Note: the PDK is modified. The flow below ran on IHP SG13G2 with a modified .lib file, in which the cells' delays, pin capacitances and power were randomly rescaled. The results are therefore not those of the original IHP SG13G2. The other PDK files (.lef, .gds, wire RC) are unchanged.

===== src/rtl/pipe_pkg.sv =====
// Shared definitions for the pipeline-stage registers: the bubble values and
// the per-stage control/payload bundles used to size each stage instance.
package pipe_pkg;

  localparam logic [31:0] NOP_INST = 32'h00000013;

  typedef struct packed {
    logic [3:0] alu_op;
    logic       alu_src;
    logic       branch;
    logic       jump;
    logic       mem_read;
    logic       mem_write;
    logic [1:0] mem_size;
    logic       reg_write;
    logic       mem_to_reg;
  } id_ex_ctrl_t;

  typedef struct packed {
    logic       mem_read;
    logic       mem_write;
    logic [1:0] mem_size;
    logic       reg_write;
    logic       mem_to_reg;
  } ex_mem_ctrl_t;

  typedef struct packed {
    logic reg_write;
    logic mem_to_reg;
  } mem_wb_ctrl_t;

  typedef struct packed {
    logic [31:0] pc;
    logic [31:0] pc_plus4;
  } if_id_data_t;

  typedef struct packed {
    logic [31:0] alu_result;
    logic [31:0] rs2_data;
    logic [31:0] imm;
    logic [31:0] pc;
    logic [31:0] pc_plus4;
    logic [4:0]  rd_addr;
    logic [26:0] rsvd;
  } ex_mem_data_t;

  localparam ex_mem_ctrl_t CTRL_BUBBLE = '0;

endpackage


===== src/rtl/pipe_stage_reg_entry.sv =====
// One register slot of a pipeline stage: valid bit plus ctrl/inst/data.
// clear has priority over load; the payload is only written on load.
module pipe_entry #(
  parameter int CTRL_W = 6,
  parameter int DATA_W = 192
) (
  input  logic              clk,
  input  logic              rst,
  input  logic              load,
  input  logic              clear,
  input  logic [CTRL_W-1:0] d_ctrl,
  input  logic [31:0]       d_inst,
  input  logic [DATA_W-1:0] d_data,
  output logic              valid,
  output logic [CTRL_W-1:0] q_ctrl,
  output logic [31:0]       q_inst,
  output logic [DATA_W-1:0] q_data
);

  always_ff @(posedge clk) begin
    if (!rst) begin
      valid <= 1'b0;
    end else if (clear) begin
      valid <= 1'b0;
    end else if (load) begin
      valid <= 1'b1;
    end
  end

  // Payload needs no reset: it is masked downstream whenever valid is low.
  always_ff @(posedge clk) begin
    if (load && !clear) begin
      q_ctrl <= d_ctrl;
      q_inst <= d_inst;
      q_data <= d_data;
    end
  end

endmodule


===== src/rtl/pipe_stage_reg.sv =====
// Parametrised pipeline-stage register with valid/ready handshake, flush,
// optional two-entry skid buffer and bubble forcing on the outputs.
module pipe_stage_reg
  import pipe_pkg::*;
#(
  parameter int          CTRL_W   = $bits(pipe_pkg::ex_mem_ctrl_t),
  parameter int          DATA_W   = $bits(pipe_pkg::ex_mem_data_t),
  parameter logic [31:0] NOP_INST = pipe_pkg::NOP_INST,
  parameter int          SKID     = 1
) (
  input  logic              clk,
  input  logic              rst,
  input  logic              in_valid,
  output logic              in_ready,
  input  logic [CTRL_W-1:0] in_ctrl,
  input  logic [31:0]       in_inst,
  input  logic [DATA_W-1:0] in_data,
  input  logic              flush,
  output logic              out_valid,
  input  logic              out_ready,
  output logic [CTRL_W-1:0] out_ctrl,
  output logic [31:0]       out_inst,
  output logic [DATA_W-1:0] out_data,
  output logic [31:0]       stall_cnt
);

  // Handshake: a transfer happens on a rising edge where valid && ready.
  // A presented entry holds steady until it is accepted or flushed.
  logic              m_valid;
  logic [CTRL_W-1:0] m_ctrl;
  logic [31:0]       m_inst;
  logic [DATA_W-1:0] m_data;
  logic              in_fire;
  logic              out_fire;
  logic [31:0]       stall_cnt_q;

  assign in_fire  = in_valid && in_ready;
  assign out_fire = m_valid && out_ready;

  generate
    if (SKID != 0) begin : g_skid
      logic              s_valid;
      logic [CTRL_W-1:0] s_ctrl;
      logic [31:0]       s_inst;
      logic [DATA_W-1:0] s_data;
      logic              s_to_m;
      logic              m_load;
      logic              s_load;
      logic [CTRL_W-1:0] m_d_ctrl;
      logic [31:0]       m_d_inst;
      logic [DATA_W-1:0] m_d_data;

      // in_ready comes straight from a flop, so no path from out_ready.
      assign in_ready = !s_valid;
      assign s_to_m   = out_fire && s_valid;
      assign m_load   = (in_fire && (!m_valid || out_fire)) || s_to_m;
      assign s_load   = in_fire && m_valid && !out_fire;

      // While S is full nothing is accepted, so S is the only M source then.
      assign m_d_ctrl = s_valid ? s_ctrl : in_ctrl;
      assign m_d_inst = s_valid ? s_inst : in_inst;
      assign m_d_data = s_valid ? s_data : in_data;

      pipe_entry #(.CTRL_W(CTRL_W), .DATA_W(DATA_W)) u_m (
        .clk    (clk),
        .rst    (rst),
        .load   (m_load),
        .clear  (flush || (out_fire && !m_load)),
        .d_ctrl (m_d_ctrl),
        .d_inst (m_d_inst),
        .d_data (m_d_data),
        .valid  (m_valid),
        .q_ctrl (m_ctrl),
        .q_inst (m_inst),
        .q_data (m_data)
      );

      pipe_entry #(.CTRL_W(CTRL_W), .DATA_W(DATA_W)) u_s (
        .clk    (clk),
        .rst    (rst),
        .load   (s_load),
        .clear  (flush || s_to_m),
        .d_ctrl (in_ctrl),
        .d_inst (in_inst),
        .d_data (in_data),
        .valid  (s_valid),
        .q_ctrl (s_ctrl),
        .q_inst (s_inst),
        .q_data (s_data)
      );
    end else begin : g_single
      assign in_ready = !m_valid || out_ready;

      pipe_entry #(.CTRL_W(CTRL_W), .DATA_W(DATA_W)) u_m (
        .clk    (clk),
        .rst    (rst),
        .load   (in_fire),
        .clear  (flush || (out_fire && !in_fire)),
        .d_ctrl (in_ctrl),
        .d_inst (in_inst),
        .d_data (in_data),
        .valid  (m_valid),
        .q_ctrl (m_ctrl),
        .q_inst (m_inst),
        .q_data (m_data)
      );
    end
  endgenerate

  // Stalls keep counting through a flush; only reset clears the counter.
  always_ff @(posedge clk) begin
    if (!rst) begin
      stall_cnt_q <= '0;
    end else if (m_valid && !out_ready) begin
      stall_cnt_q <= stall_cnt_q + 32'd1;
    end
  end

  assign out_valid = m_valid;
  assign out_ctrl  = m_valid ? m_ctrl : CTRL_W'(CTRL_BUBBLE);
  assign out_inst  = m_valid ? m_inst : NOP_INST;
  assign out_data  = m_valid ? m_data : '0;
  assign stall_cnt = stall_cnt_q;

endmodule


===== config.mk =====
export PLATFORM = ihp-sg13g2
export DESIGN_NAME = pipe_stage_reg
export DESIGN_NICKNAME = d
export VERILOG_FILES = /design/src/rtl/pipe_pkg.sv /design/src/rtl/pipe_stage_reg_entry.sv /design/src/rtl/pipe_stage_reg.sv
export SDC_FILE = /design/constraint.sdc
export NUM_CORES = 1
export LEC_CHECK = 0
export BUFFER_PORTS_ARGS = -buffer_cell sg13g2_buf_4
export CORE_MARGIN = 20
export CORE_UTILIZATION = 45
export CTS_BUF_LIST = sg13g2_buf_2
export DETAILED_ROUTE_END_ITERATION = 12
export GPL_ROUTABILITY_DRIVEN = 0
export LIB_FILES = /design/modified/sg13g2_stdcell_typ_1p20V_25C.lib
export MAX_ROUTING_LAYER = Metal4
export PLACE_DENSITY = 0.69
export SLEW_MARGIN = 20
export SYNTH_ARGS = -nofsm -noshare
export SYNTH_HDL_FRONTEND = slang
export SYNTH_SLANG_ARGS = --single-unit

===== constraint.sdc =====
create_clock -name clk -period 1.8 [get_ports clk]
set_input_delay 0.27 -clock clk [delete_from_list [all_inputs] [get_ports clk]]
set_output_delay 0.27 -clock clk [all_outputs]
set_load 0.02 [all_outputs]

===== ihp-sg13g2_excerpts/config.mk =====
# From ihp-sg13g2/config.mk (excerpt)
# The design's config.mk overrides what is set with ?=.
export DONT_USE_CELLS += \
sg13g2_lgcp_1 \
sg13g2_sighold \
sg13g2_slgcp_1 \
sg13g2_dfrbp_2
export IO_PLACER_V ?= Metal2
export IO_PLACER_H ?= Metal3
export CORE_MARGIN ?= 17.5
export PLACE_DENSITY ?= 0.65
export MIN_ROUTING_LAYER    ?= Metal2
export MAX_ROUTING_LAYER    ?= Metal5

===== ihp-sg13g2_excerpts/tech.lef =====
# From ihp-sg13g2/lef/sg13g2_tech.lef (excerpt)
LAYER Metal1
  TYPE ROUTING ;
  DIRECTION HORIZONTAL ;
  PITCH 0.42 ;
  WIDTH 0.16 ;
END Metal1
LAYER Metal2
  TYPE ROUTING ;
  DIRECTION VERTICAL ;
  PITCH 0.48 ;
  WIDTH 0.20 ;
END Metal2
LAYER Metal3
  TYPE ROUTING ;
  DIRECTION HORIZONTAL ;
  PITCH 0.42 ;
  WIDTH 0.20 ;
END Metal3
LAYER Metal4
  TYPE ROUTING ;
  DIRECTION VERTICAL ;
  PITCH 0.48 ;
  WIDTH 0.20 ;
END Metal4
LAYER Metal5
  TYPE ROUTING ;
  DIRECTION HORIZONTAL ;
  PITCH 0.42 ;
  WIDTH 0.20 ;
END Metal5
# From ihp-sg13g2/lef/sg13g2_stdcell.lef (excerpt)
SITE CoreSite
  CLASS CORE ;
  SIZE 0.48 BY 3.78 ;
END CoreSite

===== ihp-sg13g2_excerpts/setRC.tcl =====
# From ihp-sg13g2/setRC.tcl (excerpt)
# kohm/um and pF/um, for estimates until the routed wires are extracted.
set_layer_rc -layer Metal2 -resistance 2.53519E-03 -capacitance 1.69121E-04
set_layer_rc -layer Metal3 -resistance 1.54329E-03 -capacitance 1.82832E-04
set_layer_rc -layer Metal4 -resistance 6.31424E-04 -capacitance 1.66454E-04
set_layer_rc -layer Metal5 -resistance 6.84051E-04 -capacitance 8.57431E-05
set_wire_rc -signal -resistance 2.07259E-03 -capacitance 1.73072E-04
set_wire_rc -clock -resistance 2.48603E-03 -capacitance 1.44812E-04

===== ihp-sg13g2_excerpts/modified/cells.lib =====
/* Modified .lib (not the original IHP SG13G2 values) */
/* Excerpt of the modified library that the flow read. Cells: for some kinds of gate, the type with
   the most instances after synthesis (run 1). Some cells of the worst setup path after synthesis
   (run 1) are included. Delay tables are given for some arcs of that path, cut to the rows and
   columns near its slews and loads. The other tables are samples, cut to their first index points.
   Everything else is left out. */
/* /design/modified/sg13g2_stdcell_typ_1p20V_25C.lib (modified) */
library (sg13g2_stdcell_typ_1p20V_25C) {
  delay_model : table_lookup;
  capacitive_load_unit (1,pf);
  leakage_power_unit : "1pW";
  time_unit : "1ns";
  voltage_unit : "1V";
  input_threshold_pct_fall : 50;
  input_threshold_pct_rise : 50;
  nom_voltage : 1.2;
  output_threshold_pct_fall : 50;
  output_threshold_pct_rise : 50;
  slew_lower_threshold_pct_fall : 20;
  slew_lower_threshold_pct_rise : 20;
  slew_upper_threshold_pct_fall : 80;
  slew_upper_threshold_pct_rise : 80;
  power_lut_template (POWER_7x7ds1) {
    variable_1 : input_transition_time;
    variable_2 : total_output_net_capacitance;
  }
  lu_table_template (TIMING_DELAY_7x7ds1) {
    variable_1 : input_net_transition;
    variable_2 : total_output_net_capacitance;
  }
  power_lut_template (passive_POWER_7x1ds1) {
    variable_1 : input_transition_time;
  }
  cell (sg13g2_a21oi_1) {
    area : 9.072;
    cell_leakage_power : 112.187;
    pin (Y) {
      direction : "output";
      function : "!((A1*A2)+B1)";
    }
    pin (A1) {
      direction : "input";
      capacitance : 0.00298378;
    }
    pin (A2) {
      direction : "input";
      capacitance : 0.003019;
    }
    pin (B1) {
      direction : "input";
      capacitance : 0.00284951;
    }
  }
  cell (sg13g2_a21oi_2) {
    area : 14.5152;
    pin (Y) {
      direction : "output";
      function : "!((A1*A2)+B1)";
      timing () {
        related_pin : "A1";
        timing_sense : negative_unate;
        timing_type : combinational;
        cell_fall (TIMING_DELAY_7x7ds1) {
          index_1 ("0.0186, 0.0966");
          index_2 ("0.001, 0.0468, 0.078");
          values ( \
            "0.0411477, 0.152337, 0.22552", \
            "0.0726452, 0.200252, 0.273961" \
          );
        }
      }
    }
    pin (A1) {
      direction : "input";
      capacitance : 0.00575491;
    }
    pin (A2) {
      direction : "input";
      capacitance : 0.00601948;
    }
    pin (B1) {
      direction : "input";
      capacitance : 0.00558371;
    }
  }
  cell (sg13g2_and2_1) {
    area : 9.072;
    cell_leakage_power : 191.278;
    pin (X) {
      direction : "output";
      function : "(A*B)";
      timing () {
        related_pin : "A";
        timing_sense : positive_unate;
        timing_type : combinational;
        cell_rise (TIMING_DELAY_7x7ds1) {
          index_1 ("0.0186, 0.0966");
          index_2 ("0.001, 0.0234");
          values ( \
            "0.0729272, 0.14859", \
            "0.108336, 0.18507" \
          );
        }
      }
      internal_power () {
        related_pin : "B";
        rise_power (POWER_7x7ds1) {
          index_1 ("0.0186, 0.0966, 0.174");
          index_2 ("0.001, 0.0234");
          values ( \
            "0.00731058, 0.00768711", \
            "0.00707993, 0.00741699", \
            "0.00703792, 0.00731889" \
          );
        }
      }
    }
    pin (A) {
      direction : "input";
      capacitance : 0.00193235;
    }
    pin (B) {
      direction : "input";
      capacitance : 0.00192745;
    }
  }
  cell (sg13g2_buf_1) {
    area : 7.2576;
    cell_leakage_power : 123.555;
    pin (X) {
      direction : "output";
      function : "A";
    }
    pin (A) {
      direction : "input";
      capacitance : 0.00199178;
    }
  }
  cell (sg13g2_buf_4) {
    area : 14.5152;
    pin (X) {
      direction : "output";
      function : "A";
      timing () {
        related_pin : "A";
        timing_sense : positive_unate;
        timing_type : combinational;
        cell_rise (TIMING_DELAY_7x7ds1) {
          index_1 ("0.0186, 0.0966, 0.174");
          index_2 ("0.001, 0.0936");
          values ( \
            "0.0510211, 0.10546", \
            "0.0810446, 0.136335", \
            "0.10229, 0.15936" \
          );
        }
      }
    }
    pin (A) {
      direction : "input";
      capacitance : 0.00325789;
    }
  }
  cell (sg13g2_dfrbpq_1) {
    area : 48.9888;
    cell_leakage_power : 724.933;
    pin (Q) {
      direction : "output";
      function : "IQ";
      timing () {
        related_pin : "CLK";
        timing_sense : non_unate;
        timing_type : rising_edge;
        cell_rise (TIMING_DELAY_7x7ds1) {
          index_1 ("0.0186, 0.0966");
          index_2 ("0.001, 0.0234");
          values ( \
            "0.148496, 0.210478", \
            "0.184189, 0.246717" \
          );
        }
      }
    }
    pin (CLK) {
      direction : "input";
      capacitance : 0.00235423;
      internal_power () {
        rise_power (passive_POWER_7x1ds1) {
          index_1 ("0.0186, 0.0966");
          values ( \
            "0.00850604, 0.00820859" \
          );
        }
      }
    }
    pin (D) {
      direction : "input";
      capacitance : 0.00120668;
    }
    pin (RESET_B) {
      direction : "input";
      capacitance : 0.00432366;
    }
    ff (IQ,IQN) {
      clear : "RESET_B'";
      clocked_on : "CLK";
      next_state : "D";
    }
  }
  cell (sg13g2_inv_1) {
    area : 5.4432;
    cell_leakage_power : 63.6332;
    pin (Y) {
      direction : "output";
      function : "!(A)";
      timing () {
        related_pin : "A";
        timing_sense : negative_unate;
        timing_type : combinational;
        cell_rise (TIMING_DELAY_7x7ds1) {
          index_1 ("0.0186, 0.0966, 0.174");
          index_2 ("0.001, 0.0234, 0.039");
          values ( \
            "0.0160405, 0.0662196, 0.0999469", \
            "0.0310701, 0.0993556, 0.134427", \
            "0.0385783, 0.125603, 0.164765" \
          );
        }
      }
    }
    pin (A) {
      direction : "input";
      capacitance : 0.00295347;
    }
  }
  cell (sg13g2_mux2_1) {
    area : 18.144;
    cell_leakage_power : 199.535;
    pin (X) {
      direction : "output";
      function : "(!S*A0)+(S*A1)";
      timing () {
        related_pin : "A0";
        timing_sense : positive_unate;
        timing_type : combinational;
        cell_rise (TIMING_DELAY_7x7ds1) {
          index_1 ("0.0186, 0.0966");
          index_2 ("0.001, 0.0234, 0.039");
          values ( \
            "0.0637652, 0.120764, 0.156591", \
            "0.0924288, 0.149696, 0.185601" \
          );
        }
      }
      internal_power () {
        related_pin : "S";
        rise_power (POWER_7x7ds1) {
          index_1 ("0.0186, 0.0966, 0.174");
          index_2 ("0.001, 0.0234, 0.039");
          values ( \
            "0.00780602, 0.00813334, 0.00815699", \
            "0.00772747, 0.00803819, 0.00808841", \
            "0.00770064, 0.00795047, 0.00800344" \
          );
        }
      }
    }
    pin (A0) {
      direction : "input";
      capacitance : 0.00250249;
    }
    pin (A1) {
      direction : "input";
      capacitance : 0.00259615;
    }
    pin (S) {
      direction : "input";
      capacitance : 0.00454528;
    }
  }
  cell (sg13g2_nand2_1) {
    area : 7.2576;
    cell_leakage_power : 68.2463;
    pin (Y) {
      direction : "output";
      function : "!(A*B)";
    }
    pin (A) {
      direction : "input";
      capacitance : 0.00259734;
    }
    pin (B) {
      direction : "input";
      capacitance : 0.00268031;
    }
  }
  cell (sg13g2_nand3b_1) {
    area : 12.7008;
    pin (Y) {
      direction : "output";
      function : "!(!A_N*B*C)";
      timing () {
        related_pin : "A_N";
        timing_sense : positive_unate;
        timing_type : combinational;
        cell_fall (TIMING_DELAY_7x7ds1) {
          index_1 ("0.0186, 0.0966");
          index_2 ("0.001, 0.0234");
          values ( \
            "0.0464503, 0.130575", \
            "0.0657025, 0.149839" \
          );
        }
      }
    }
    pin (A_N) {
      direction : "input";
      capacitance : 0.0020003;
    }
    pin (B) {
      direction : "input";
      capacitance : 0.00267578;
    }
    pin (C) {
      direction : "input";
      capacitance : 0.00269086;
    }
  }
  cell (sg13g2_nor2_1) {
    area : 7.2576;
    cell_leakage_power : 124.385;
    pin (Y) {
      direction : "output";
      function : "!(A+B)";
    }
    pin (A) {
      direction : "input";
      capacitance : 0.00243254;
    }
    pin (B) {
      direction : "input";
      capacitance : 0.00233525;
    }
  }
  cell (sg13g2_nor3_2) {
    area : 16.3296;
    pin (Y) {
      direction : "output";
      function : "!(A+B+C)";
      timing () {
        related_pin : "B";
        timing_sense : negative_unate;
        timing_type : combinational;
        cell_rise (TIMING_DELAY_7x7ds1) {
          index_1 ("0.0186, 0.0966");
          index_2 ("0.001, 0.0468, 0.078");
          values ( \
            "0.0569338, 0.237068, 0.357848", \
            "0.0785344, 0.262669, 0.383926" \
          );
        }
      }
    }
    pin (A) {
      direction : "input";
      capacitance : 0.00460775;
    }
    pin (B) {
      direction : "input";
      capacitance : 0.00460144;
    }
    pin (C) {
      direction : "input";
      capacitance : 0.00445748;
    }
  }
  cell (sg13g2_o21ai_1) {
    area : 9.072;
    cell_leakage_power : 146.902;
    pin (Y) {
      direction : "output";
      function : "!((A1+A2)*B1)";
      timing () {
        related_pin : "A1";
        timing_sense : negative_unate;
        timing_type : combinational;
        cell_rise (TIMING_DELAY_7x7ds1) {
          index_1 ("0.0186, 0.0966");
          index_2 ("0.001, 0.0234, 0.039");
          values ( \
            "0.0648363, 0.216918, 0.321054", \
            "0.0924879, 0.248351, 0.352762" \
          );
        }
      }
    }
    pin (A1) {
      direction : "input";
      capacitance : 0.00296696;
    }
    pin (A2) {
      direction : "input";
      capacitance : 0.00293973;
    }
    pin (B1) {
      direction : "input";
      capacitance : 0.00282447;
    }
  }
  cell (sg13g2_or3_1) {
    area : 12.7008;
    cell_leakage_power : 198.734;
    pin (X) {
      direction : "output";
      function : "(A+B+C)";
      timing () {
        related_pin : "A";
        timing_sense : positive_unate;
        timing_type : combinational;
        cell_rise (TIMING_DELAY_7x7ds1) {
          index_1 ("0.0186, 0.0966, 0.174");
          index_2 ("0.001, 0.0234, 0.039");
          values ( \
            "0.050354, 0.103114, 0.137207", \
            "0.0822448, 0.135312, 0.169375", \
            "0.103926, 0.157845, 0.191878" \
          );
        }
      }
    }
    pin (A) {
      direction : "input";
      capacitance : 0.00181596;
    }
    pin (B) {
      direction : "input";
      capacitance : 0.00176934;
    }
    pin (C) {
      direction : "input";
      capacitance : 0.00168216;
    }
  }
  cell (sg13g2_tiehi) {
    area : 7.2576;
    cell_leakage_power : 98.7124;
    pin (L_HI) {
      direction : "output";
      function : "1";
    }
  }
  cell (sg13g2_xor2_1) {
    area : 14.5152;
    cell_leakage_power : 269.833;
    pin (X) {
      direction : "output";
      function : "(A^B)";
      timing () {
        related_pin : "A";
        timing_sense : non_unate;
        timing_type : combinational;
        cell_rise (TIMING_DELAY_7x7ds1) {
          index_1 ("0.0186, 0.0966, 0.174");
          index_2 ("0.001, 0.0234, 0.039");
          values ( \
            "0.0364102, 0.118214, 0.17424", \
            "0.0541506, 0.138736, 0.194945", \
            "0.065007, 0.156011, 0.21269" \
          );
        }
      }
    }
    pin (A) {
      direction : "input";
      capacitance : 0.00390678;
    }
    pin (B) {
      direction : "input";
      capacitance : 0.00349221;
    }
  }
}

# results with the modified .lib
# Word level (Yosys, flattened, before mapping)

Index checks and enable logic that the tools add are counted.

$add $sub $neg: 1
Multiply operators: 0
Divide/modulo/power cells: 0
$lt $le $gt $ge: 0
Equality and inequality tests: 0
Shift-type cells: 0
Multiplexer cells: 6
Bitwise gates (word level): 1
Reductions and logical operators: 23

Operator list:

| cell                  | number |
|---|---|
| $mux 192              | 2 |
| $mux 32               | 2 |
| $add 32x1->32 const B | 1 |
| $mux 6                | 2 |
| $logic_and 1x1->1     | 10 |
| $logic_not 1->1       | 7 |
| $logic_or 1x1->1      | 4 |
| $reduce_or 2->1       | 2 |
| $not 1->1             | 1 |

Register bits: 494
Latch bits: 0
Memory bits (writable): 0
ROM bits: 0
Input port bits: 235
Output and inout port bits: 264
Logic and storage cells: 40
Memories: 0

# Depth between registers and ports, before layout

Gate-level depths: netlist (run 1).

Word-level depth: 9
Gate-level depth with buffers: 10

# Cells and area by module

From an unflattened synthesis (run 1), not the netlist that was laid out.

Cell total of the unflattened synthesis: 1678
Area total of the unflattened synthesis: 43033.9 µm²

Modules (own cells, without submodules):

| module         | times used | cells an instance | area each (µm²) |
|---|---|---|---|
| pipe_entry     | 2          | 492               | 16623.5 |
| pipe_stage_reg | 1          | 694               | 9786.9 |

# Worst setup path before layout (run 1)

Ideal clock, no wire load.

Path kind: input to register
Start: input out_ready
End: register stall_cnt_q[29] (netlist: stall_cnt[29])
Library setup time: 0.122 ns
Arrival: 0.889 ns
Required time: 1.678 ns
Path slack: 0.789 ns
Stages: 10
Buffers on the path: 5
Cell sequence: buf_4 -> nand3b_1 -> buf_4 -> nor3_2 -> buf_4 -> nand3_1 -> buf_4 -> buf_16 -> o21ai_1 -> a21oi_2

Longest elaborated chain between the ends: 2

Ends and longest elaborated chain:

| item                   | line                  | source |
|---|---|---|
| start: declaration     | pipe_stage_reg.sv:20  | `input logic out_ready,` |
| $logic_not 1->1        | pipe_stage_reg.sv:114 | `end else if (m_valid && !out_ready) begin` |
| $logic_and 1x1->1      | pipe_stage_reg.sv:114 |  |
| end signal: assignment | pipe_stage_reg.sv:115 | `stall_cnt_q <= stall_cnt_q + 32'd1;` |
| end: declaration       | pipe_stage_reg.sv:35  | `logic [31:0] stall_cnt_q;` |

No other way between the ends.
A chain may end at the register's enable or synchronous reset.

# Worst setup path in the final report (run 1)

Start: register g_skid.u_m.valid
End: output out_data[40]

Longest elaborated chain between the ends: 1

Ends and longest elaborated chain:

| item                     | line                       | source |
|---|---|---|
| start: declaration       | pipe_stage_reg_entry.sv:14 | `output logic valid,` |
| start signal: assignment | pipe_stage_reg_entry.sv:22 | `valid <= 1'b0;` |
| start signal: assignment | pipe_stage_reg_entry.sv:24 | `valid <= 1'b0;` |
| start signal: assignment | pipe_stage_reg_entry.sv:26 | `valid <= 1'b1;` |
| $mux 192                 | pipe_stage_reg.sv:122      | `assign out_data = m_valid ? m_data : '0;` |
| end: declaration         | pipe_stage_reg.sv:23       | `output logic [DATA_W-1:0] out_data,` |

No other way between the ends.

# Use of the excerpt's cells after synthesis (run 1)

Cells by type:

| cell type        | number | area of all instances (µm²) |
|---|---|---|
| dfrbpq_1         | 494    | 24200.5 |
| and2_1           | 463    | 4200.3 |
| o21ai_1          | 241    | 2186.4 |
| nand2_1          | 239    | 1734.6 |
| a21oi_1          | 233    | 2113.8 |
| mux2_1           | 230    | 4173.1 |
| buf_1            | 80     | 580.6 |
| nor2_1           | 23     | 166.9 |
| xor2_1           | 17     | 246.8 |
| buf_4            | 10     | 145.2 |
| or3_1            | 9      | 114.3 |
| a21oi_2          | 8      | 116.1 |
| inv_1            | 7      | 38.1 |
| nor3_2           | 1      | 16.3 |
| nand3b_1         | 1      | 12.7 |
| tiehi            | 1      | 7.3 |
| other types (15) | 140    | 2141.0 |
| all cells        | 2197   | 42193.9 |

# Slew, load and delay along the worst setup path after synthesis (run 1)

Ideal clock, no wire load.

Path kind: input to register
Arrival at the input port: 0.2700 ns

Arcs:

| cell type | arc      | edge in and out | input transition (ns) | output load (pF) | arc delay (ns) |
|---|---|---|---|---|---|
| buf_4     | A -> X   | fall -> fall    | 0.0000                | 0.0122           | 0.0441 |
| nand3b_1  | A_N -> Y | fall -> fall    | 0.0172                | 0.0031           | 0.0541 |
| buf_4     | A -> X   | fall -> fall    | 0.0368                | 0.0131           | 0.0573 |
| nor3_2    | B -> Y   | fall -> rise    | 0.0186                | 0.0034           | 0.0664 |
| buf_4     | A -> X   | rise -> rise    | 0.0548                | 0.0248           | 0.0791 |
| nand3_1   | B -> Y   | rise -> fall    | 0.0310                | 0.0031           | 0.0429 |
| buf_4     | A -> X   | fall -> fall    | 0.0322                | 0.0198           | 0.0591 |
| buf_16    | A -> X   | fall -> fall    | 0.0220                | 0.0252           | 0.0497 |
| o21ai_1   | A1 -> Y  | fall -> rise    | 0.0150                | 0.0057           | 0.0954 |
| a21oi_2   | A1 -> Y  | rise -> fall    | 0.0904                | 0.0012           | 0.0707 |

Arrival: 0.8888 ns
Required time: 1.6779 ns
Path slack: 0.7891 ns

# results with the modified .lib
==> impl_metrics.ini, run 1 <==
[run_status]
status = complete, but fails checks
violations = max-fanout violations

[floorplan]
start_util = 0.456
rows = 80
taps = 0
ios = 499
die-width_um = 346
fp.dieArea_um2 = 120000
core_area_um2 = 92500
die_y_um = 346

[timing]
layout_min_cycle_time_ns = 1.60
slew_viol_final = 0
skew_ns = 0.0246
setup_viol = 0
worstMarginPinSlew_ns = 0.368
fin_crit_sh = 0.889
fmax_mhz = 625
drv_fanout = 1
max_slew_margin = 0.853
hold_viol = 0

[grt]
antenna_found_initial = 1
grt_start_max_net_pins = 17
grt_pass1_wl_um = 151000
grt_pass1_vias = 20600
grt_usage = 0.148
grt_overflow_total = 0

[setup_path]
worst_r2r_endpoint = g_skid.u_m.q_inst[2]$_DFFE_PP_
worstSetupPathType = register to output pin
worstRegToRegCells = 8
critPathLaunch = g_skid.u_m.valid$_SDFFE_PP0P_
start_kind = register
worst-path-max-fanout = 8
r2r_start = g_skid.u_s.valid$_SDFFE_PP0P_
required_ns = 1.53
crit_arrival_ns = 1.33
worst_setup_path_end_kind = output pin
r2r_slack_ns = 0.43

[clock_network]
ctsRootBufferMaster = buf_2
cts_tree = built
clock-sinks = 494
numCtsBuffers = 174
cts_setup_buffers = 0
cts.clk_slew.worst_paths_ns = 0.04
clock_latency_ns = 0.47
clock_path_buffers = 4
htreeDepth = 5

[worst_hold_path]
hp-start = in_data[161]
hold_path_end = g_skid.u_s.q_data[161]$_DFFE_PP_
hold_depth = 3
hold_path_class = primary input to register

[route]
drt-total-wl_um = 99700
dr.pass1.iters = 5
drt-vias-per-instance = 5.23
drt_first_iter_violations = 886
ant_nets = 0
drc = 0
via_count = 19400
drt-wirelength-per-cell_um = 26.8

[cells_and_area]
final_area_um2 = 58600
syn2layout_area_growth_pct = 38.8
n_fill_cell = 4528
layout-drive-gt1-share = 0.212
num-nets-final = 3899

[synthesis]
yosys.area.top_type = dfrbpq_1
synthTopCellsByArea = dfrbpq_1, and2_1, mux2_1, o21ai_1, a21oi_1
synth_top_area_share = 0.574
syn_avg_cell_area_um2 = 19.2
yosysUniqueCellTypes = 31
yosys_warnings = 1
synth-seq-cells = 494
synth_cells = 2197
ys.flop_type = dfrbpq_1
syn-cell-area_um2 = 42200
yosysSeqAreaShare = 0.574

[power]
leakage_nw = 3970
power_density_nw_per_um2 = 354
vdd_ir_drop_max_uv = 6150
finalPower_mw = 20.7

[placed_design]
dp_hpwl_um = 78500
placed_cell_area_um2 = 52600
io_buffer_count = 498

[job]
maxCapViolations = 0
## metal layers
metal	track usage	wire (um)	vias to the layer above
Metal5	-	0	-
Metal4	0.00238	2570	0
Metal3	0.171	43900	343
Metal2	0.264	53200	8912
Metal1	-	-	10200
## repair_timing
item / 4_1_cts / 5_1_grt
endpoints found under the hold margin: 433 / 3
hold buffers: 236 / 1
endpoints found under the setup margin: 0 / 60
gates resized for setup: 0 / 6
## kinds of logic (layout without fill, tap and decap cells)
logic type / after synthesis / after routing / synth area share
AND/OR/NAND/NOR: 774 / 774 / 0.157
flip-flops: 494 / 494 / 0.574
AO/OA/AOI/OAI: 484 / 484 / 0.105
multiplexers: 230 / 230 / 0.0989
buffers and inverters: 192 / 1218 / 0.0572
XOR/XNOR: 22 / 22 / 0.00757
other: 1 / 495 / 0.000172
## final cells by class
cell class	count	area, um2	share of cell area
diodes	1	5.44	0.0000929
clock buffers	220	2000	0.0341
clock inverters	8	58.1	0.000991
inverters	8	45.4	0.000775
multi-input cells	1510	15600	0.266
flip-flops and latches	494	24200	0.413
tie cells	494	3590	0.0612
repair buffers	982	13100	0.224
## per-stage QoR
step	util	setup TNS (ns)	std cells	worst slack [ns]	hold WS, ns
after floorplan	-	0	2690	0.789	0.230
after global placement	0.569	0	3251	0.442	0.239
after detailed placement	0.569	0	3251	0.399	0.241
after CTS	0.633	0	3715	0.0116	0.0402
after global routing	0.633	-0.00625	3717	-0.00584	0.0996
final	0.633	0	3717	0.199	0.221
## cells in the final DEF, fill, tap and decap left out, types with 2 or more instances in the layout
cell type and count:
a21oi_1 233, nand4_1 14, inv_2 9, or3_1 9
xor2_1 17, tiehi 494, buf_1 200, nor2_1 23
nand3_1 13, dlygate4sd3_1 237, buf_8 5, dfrbpq_1 493
and2_1 463, nor2_2 2, inv_1 7, buf_2 253
mux2_1 230, o21ai_1 241, nand2_1 239, xnor2_1 5
nor3_1 2, buf_4 507, a21oi_2 8, nand2b_1 4
## Yosys cell counts (7+ instances only)
cell type  number
a21oi_1       233
a21oi_2         8
and2_1        463
buf_1          80
buf_2          41
buf_4          10
buf_8          52
dfrbpq_1      494
inv_1           7
mux2_1        230
nand2_1       239
nand3_1        13
nand4_1        14
nor2_1         23
o21ai_1       241
or3_1           9
xor2_1         17
## critical path: stages (launching register included)
cell and delay [ns]:
dfrbpq_2 0.22, buf_4 0.10, buf_2 0.09, buf_2 0.09
buf_1 0.07, buf_1 0.10, and2_1 0.12, buf_4 0.08
## where the power goes
group          total [mW]  internal (mW)  switching, mW
clock network        4.62           1.94           2.68
logic                2.35           1.29           1.06
registers            13.8           13.2          0.599
total                20.7           16.4           4.34
## how the worst max path moves through the flow
stage | slack [ns] | endpoint | depth (start not counted)
after global placement | 0.44 | g_skid.u_s.q_data[99]$_DFFE_PP_ | 7
after detailed placement | 0.40 | g_skid.u_s.q_data[91]$_DFFE_PP_ | 7
final | 0.20 | out_data[40] | 7
after CTS | 0.01 | out_data[40] | 7
after floorplan | 0.79 | stall_cnt[29]$_SDFFE_PN0P_ | 10
after global routing | -0.006 | out_data[42] | 7
## registers in the layout, summed over array words and instances, names as in the netlist
name               cells
g_skid.u_m.q_ctrl      6
g_skid.u_m.q_data    192
g_skid.u_m.q_inst     32
g_skid.u_m.valid       1
g_skid.u_s.q_ctrl      6
g_skid.u_s.q_data    192
g_skid.u_s.q_inst     32
g_skid.u_s.valid       1
stall_cnt             32
Power figures use the tool's default switching activity.
==> run 2: changes to the inputs <==
--- a/config.mk
+++ b/config.mk
@@ -6,14 +6,16 @@
 export NUM_CORES = 1
 export LEC_CHECK = 0
 export BUFFER_PORTS_ARGS = -buffer_cell sg13g2_buf_4
+export CELL_PAD_IN_SITES_DETAIL_PLACEMENT = 1
+export CELL_PAD_IN_SITES_GLOBAL_PLACEMENT = 2
 export CORE_MARGIN = 20
-export CORE_UTILIZATION = 45
+export CORE_UTILIZATION = 42
 export CTS_BUF_LIST = sg13g2_buf_2
 export DETAILED_ROUTE_END_ITERATION = 12
 export GPL_ROUTABILITY_DRIVEN = 0
 export LIB_FILES = /design/modified/sg13g2_stdcell_typ_1p20V_25C.lib
 export MAX_ROUTING_LAYER = Metal4
-export PLACE_DENSITY = 0.69
+export PLACE_DENSITY_LB_ADDON = 0.1
 export SLEW_MARGIN = 20
 export SYNTH_ARGS = -nofsm -noshare
 export SYNTH_HDL_FRONTEND = slang
# results with the modified .lib
==> impl_metrics.ini, run 2 (synthesis results as in run 1) <==
[cells_and_area]
final_common_cell = buf_4
syn2layout_area_growth_pct = 39.7
num-nets-final = 3916
final_cell_mix = buf_4, tiehi, dfrbpq_1, and2_1, buf_2
final_area_um2 = 58900
layout-drive-gt1-share = 0.213
final_cells = 3737
largestRegisters = g_skid.u_m.q_data: 192 flops, g_skid.u_s.q_data: 192 flops

[grt]
grt_pass1_vias = 21600
grt_pass1_wl_um = 162000
grt_usage = 0.152
antenna_found_initial = 1
grt_start_max_net_pins = 17
grt_overflow_total = 0

[timing]
skew_ns = 0.0261
slew_viol_final = 0
worstMarginPinSlew_ns = 0.285
setup_viol = 0
fmax_mhz = 625
max_slew_margin = 0.887
layout_min_cycle_time_ns = 1.60
rsz0062_at_grt = yes
drv_fanout = 1
hold_viol = 0
fin_crit_sh = 0.889

[route]
dr.pass1.iters = 4
ant_nets = 0
routed-wl-metal3_um = 55000
via_count = 18800
drc = 0
drt-total-wl_um = 109000
wl_metal4_um = 591
drt_first_iter_violations = 699
metal2_length_um = 52900
drt-wirelength-per-cell_um = 29.0
drt-vias-per-instance = 5.03

[floorplan]
start_util = 0.425
taps = 0
rows = 83
fp.dieArea_um2 = 127000
ios = 499
core_area_um2 = 99200
die_y_um = 357
die-width_um = 357

[run_status]
violations = max-fanout violations
status = complete, but fails checks

[clock_network]
numCtsBuffers = 178
clock_latency_ns = 0.49
clock-sinks = 494
htreeDepth = 5
cts_tree = built
cts.clk_slew.worst_paths_ns = 0.03
clock_path_buffers = 4
ctsRootBufferMaster = buf_2

[job]
maxCapViolations = 0

[setup_path]
worst-path-max-fanout = 8
crit_arrival_ns = 1.33
worstSetupPathType = register to output pin
worst_setup_path_end_kind = output pin
required_ns = 1.53
start_kind = register
worstRegToRegCells = 8

[power]
leakage_nw = 4040
vdd_ir_drop_max_uv = 8620
power_density_nw_per_um2 = 355

[placed_design]
io_buffer_count = 498
placed_cell_area_um2 = 52700
dp_hpwl_um = 84200
placed_cells = 3263

[worst_hold_path]
hold_depth = 5
hold_path_class = primary input to register
==> run 2: changes by cell type in the layout (fill, tap and decap cells not counted), sizes merged <==
cell         previous run  this run
buf                   965       984
dlygate4sd3           237       236
inv                    16        18
==> run 2: worst max-delay path, stage by stage (launching register included) <==
cell and delay, ns:
dfrbpq_2 0.22, buf_2 0.08, buf_4 0.08, buf_4 0.08
buf_2 0.07, buf_2 0.07, buf_2 0.07, and2_1 0.11
buf_4 0.08
==> run 2: final timing paths <==
check / start / end / slack [ns]
max: g_skid.u_m.valid$_SDFFE_PP0P_ / out_data[154] / 0.20
min: flush / g_skid.u_s.q_inst[7]$_DFFE_PP_ / 0.19
max reg2reg: g_skid.u_m.valid$_SDFFE_PP0P_ / g_skid.u_s.q_data[128]$_DFFE_PP_ / 0.42
min reg2reg: g_skid.u_m.q_data[125]$_DFFE_PP_ / g_skid.u_m.q_data[125]$_DFFE_PP_ / 0.25
==> run 2: stage by stage <==
| stage | power, mW | utilization | setup TNS [ns] | hold slack, ns | setup slack, ns |
|---|---|---|---|---|---|
| 2_1_floorplan | 14.9 | - | 0 | 0.230 | 0.789 |
| 3_3_place_gp | 15.8 | 0.531 | 0 | 0.237 | 0.365 |
| 3_5_place_dp | 16.0 | 0.531 | 0 | 0.240 | 0.293 |
| 4_1_cts | 20.9 | 0.591 | 0 | 0.145 | 0.00458 |
| 5_1_grt | 21.9 | 0.594 | -0.0122 | 0.0845 | -0.00402 |
| 6_report | 20.9 | 0.594 | 0 | 0.189 | 0.199 |
==> run 2: report_power, final <==
group	internal (mW)	switching (mW)
sequential	13.2	0.618
clock	1.99	2.73
combinational	1.31	1.10
total	16.5	4.45
==> run 2: repair_timing <==
item                       in CTS  in global routing
hold endpoints to repair      429                  0
hold buffers                  236                  0
pin swaps                       0                  2
resized for setup               6                 38
cloned                          0                  0
setup buffers                   1                  1
setup endpoints to repair      64                109
==> run 2: final cells by class <==
type / count / area, um2
diodes: 1 / 5.44
clock buffers: 225 / 2040
clock inverters: 10 / 72.6
fillers: 6314 / 40300
inverters: 8 / 45.4
multi-input cells: 1510 / 15600
flip-flops and latches: 494 / 24200
tie cells: 494 / 3590
repair buffers: 995 / 13400
==> run 2: layer usage <==
metal,vias up,GRT usage,share of wire
Metal4,0,0,0.0054
Metal5,-,-,0
Metal3,110,0.201,0.51
Metal2,8448,0.242,0.49
Metal1,10200,-,-
==> run 3: changes to the inputs <==
--- a/config.mk
+++ b/config.mk
@@ -9,10 +9,10 @@
 export CELL_PAD_IN_SITES_DETAIL_PLACEMENT = 1
 export CELL_PAD_IN_SITES_GLOBAL_PLACEMENT = 2
 export CORE_MARGIN = 20
-export CORE_UTILIZATION = 42
-export CTS_BUF_LIST = sg13g2_buf_2
+export CORE_UTILIZATION = 41
 export DETAILED_ROUTE_END_ITERATION = 12
 export GPL_ROUTABILITY_DRIVEN = 0
+export HOLD_SLACK_MARGIN = 0.15
 export LIB_FILES = /design/modified/sg13g2_stdcell_typ_1p20V_25C.lib
 export MAX_ROUTING_LAYER = Metal4
 export PLACE_DENSITY_LB_ADDON = 0.1
# results with the modified .lib
==> impl_metrics.ini, run 3 (synthesis results as in run 1) <==
[route]
drt-vias-per-instance = 5.23
drt-wirelength-per-cell_um = 30.7
via_count = 17500
drt-total-wl_um = 103000
drc = 0
dr.pass1.iters = 4
drt_first_iter_violations = 600
ant_nets = 0

[cells_and_area]
layout-drive-gt1-share = 0.188
postLayoutCoreUtil = 0.554
final_cells = 3344
num-nets-final = 3578
largestRegisters = g_skid.u_m.q_data: 192 flops, g_skid.u_s.q_data: 192 flops
antennaDiodeCount = 0
final_cell_mix = buf_4, dfrbpq_1, tiehi, and2_1, o21ai_1
syn2layout_area_growth_pct = 33.6
final_common_cell = buf_4

[run_status]
violations = max-fanout violations
status = complete, but fails checks

[setup_path]
crit_path_top_delay_cell = dfrbpq_1
start_kind = register
worstSetupPathType = register to output pin
worst_r2r_endpoint = g_skid.u_m.q_data[156]$_DFFE_PP_
path_cells = buf_8 > buf_1 > buf_1 > buf_1 > buf_1 > buf_1 > and2_1 > buf_4
worstRegToRegCells = 9
required_ns = 1.53
crit_path_frequent_cell = buf_1
r2r_slack_ns = 0.51
worst_setup_path_end_kind = output pin
slowest_delay_ns = 0.24
r2r_start = g_skid.u_m.valid$_SDFFE_PP0P_
worst-path-max-fanout = 8
crit_arrival_ns = 1.23

[floorplan]
fp.dieArea_um2 = 130000
start_util = 0.414
die-width_um = 361
ios = 499
taps = 0
rows = 84
core_area_um2 = 102000
die_y_um = 361

[timing]
rsz0062_at_grt = no
fin_ws_ns = 0.304
fin_setup_tns_ns = 0
drv_fanout = 1
layout_min_cycle_time_ns = 1.50
fin_crit_sh = 0.831
hold_viol = 0
fmax_mhz = 669
worstMarginPinSlew_ns = 0.296
skew_ns = 0.00716
max_slew_margin = 0.882
slew_viol_final = 0
setup_viol = 0

[worst_hold_path]
hp-start = rst
hold_path_end = g_skid.u_m.valid$_SDFFE_PP0P_
hold_depth = 3
hold_path_class = primary input to register

[clock_network]
cts_tree = built
cts_resized = 0
ctsRootBufferMaster = buf_16
clock-sinks = 494
htreeDepth = 4
numCtsBuffers = 79
cts_setup_buffers = 0
cts.clk_slew.worst_paths_ns = 0.02
cts_hold_buf = 0
clock_latency_ns = 0.22
clock_path_buffers = 3

[grt]
grt_overflow_total = 0
grt_start_max_net_pins = 17
grt_pass1_wl_um = 154000
antenna_found_initial = 0
grt_pass1_vias = 20200
grt_usage = 0.142

[placed_design]
io_buffer_count = 498
pre_cts_slack_ns = 0.481
dp_hpwl_um = 85800
placed_cells = 3262

[job]
maxCapViolations = 0

[power]
leakage_nw = 4660
vdd_ir_drop_max_uv = 28200
comb_power_share = 0.086
sw_frac_of_total = 0.194
power_frac_clock = 0.343
seq_power_share = 0.572
power_density_nw_per_um2 = 430
internal_power_mw = 19.5
switchingPower_mw = 4.70
==> run 3: cell count changes in the layout (fill, tap and decap cells not counted), sizes merged <==
cell / before / now
dlygate4sd3: 236 / 0
antennanp: 1 / 0
inv: 18 / 9
buf: 984 / 837
==> run 3: per-stage QoR <==
stage          total power [mW]  cell area, um2  hold slack (ns)
2_1_floorplan              14.9           45800            0.230
3_3_place_gp               15.9           52700            0.237
3_5_place_dp               16.0           52700            0.242
4_1_cts                    24.4           56400            0.154
5_1_grt                    25.1           56400            0.152
6_report                   24.3           56400            0.207
==> run 3: cell type report <==
type                       instances  area [um2]
tie                              494        3590
timing repair buffer             756        9300
clock inverter                     1        7.26
sequential                       494       24200
clock buffer                      81        3670
inverter                           8        45.4
fill                            6483       45400
multi-input combinational       1510       15600
==> run 3: power groups by stage <==
stage	combinational [mW]	clock [mW]	sequential, mW
final	2.08	8.31	13.9
after global placement	1.98	0	13.9
after detailed placement	2.06	0	13.9
after global routing	2.34	8.78	14.0
after floorplan	1.31	0	13.6
after CTS	2.09	8.40	13.9
==> run 3: worst max-delay path by stage <==
| stage | end | cells past startpoint | slack [ns] | from |
|---|---|---|---|---|
| final | out_data[95] | 8 | 0.30 | g_skid.u_m.valid$_SDFFE_PP0P_ |
| after global routing | out_data[96] | 8 | 0.03 | g_skid.u_m.valid$_SDFFE_PP0P_ |
| after CTS | out_data[95] | 8 | 0.21 | g_skid.u_m.valid$_SDFFE_PP0P_ |
| after detailed placement | out_data[100] | 8 | 0.48 | g_skid.u_m.valid$_SDFFE_PP0P_ |
| after global placement | g_skid.u_m.q_data[158]$_DFFE_PP_ | 10 | 0.54 | out_ready |
| after floorplan | stall_cnt[29]$_SDFFE_PN0P_ | 10 | 0.79 | out_ready |
==> run 3: layer usage <==
layer	global-route usage	vias up	share of wire	routed length, um
Metal3	0.197	65	0.53	54700
Metal1	-	9559	-	-
Metal5	-	-	0	0
Metal2	0.213	7880	0.46	47700
Metal4	0.0000323	0	0.0034	352
==> run 3: worst max-delay path, delay by kind of cell (launching register included) <==
family                 cells  cell delay (ns)
buffers and inverters      7             0.66
DFF                        1             0.24
and+or+nand+nor            1             0.12
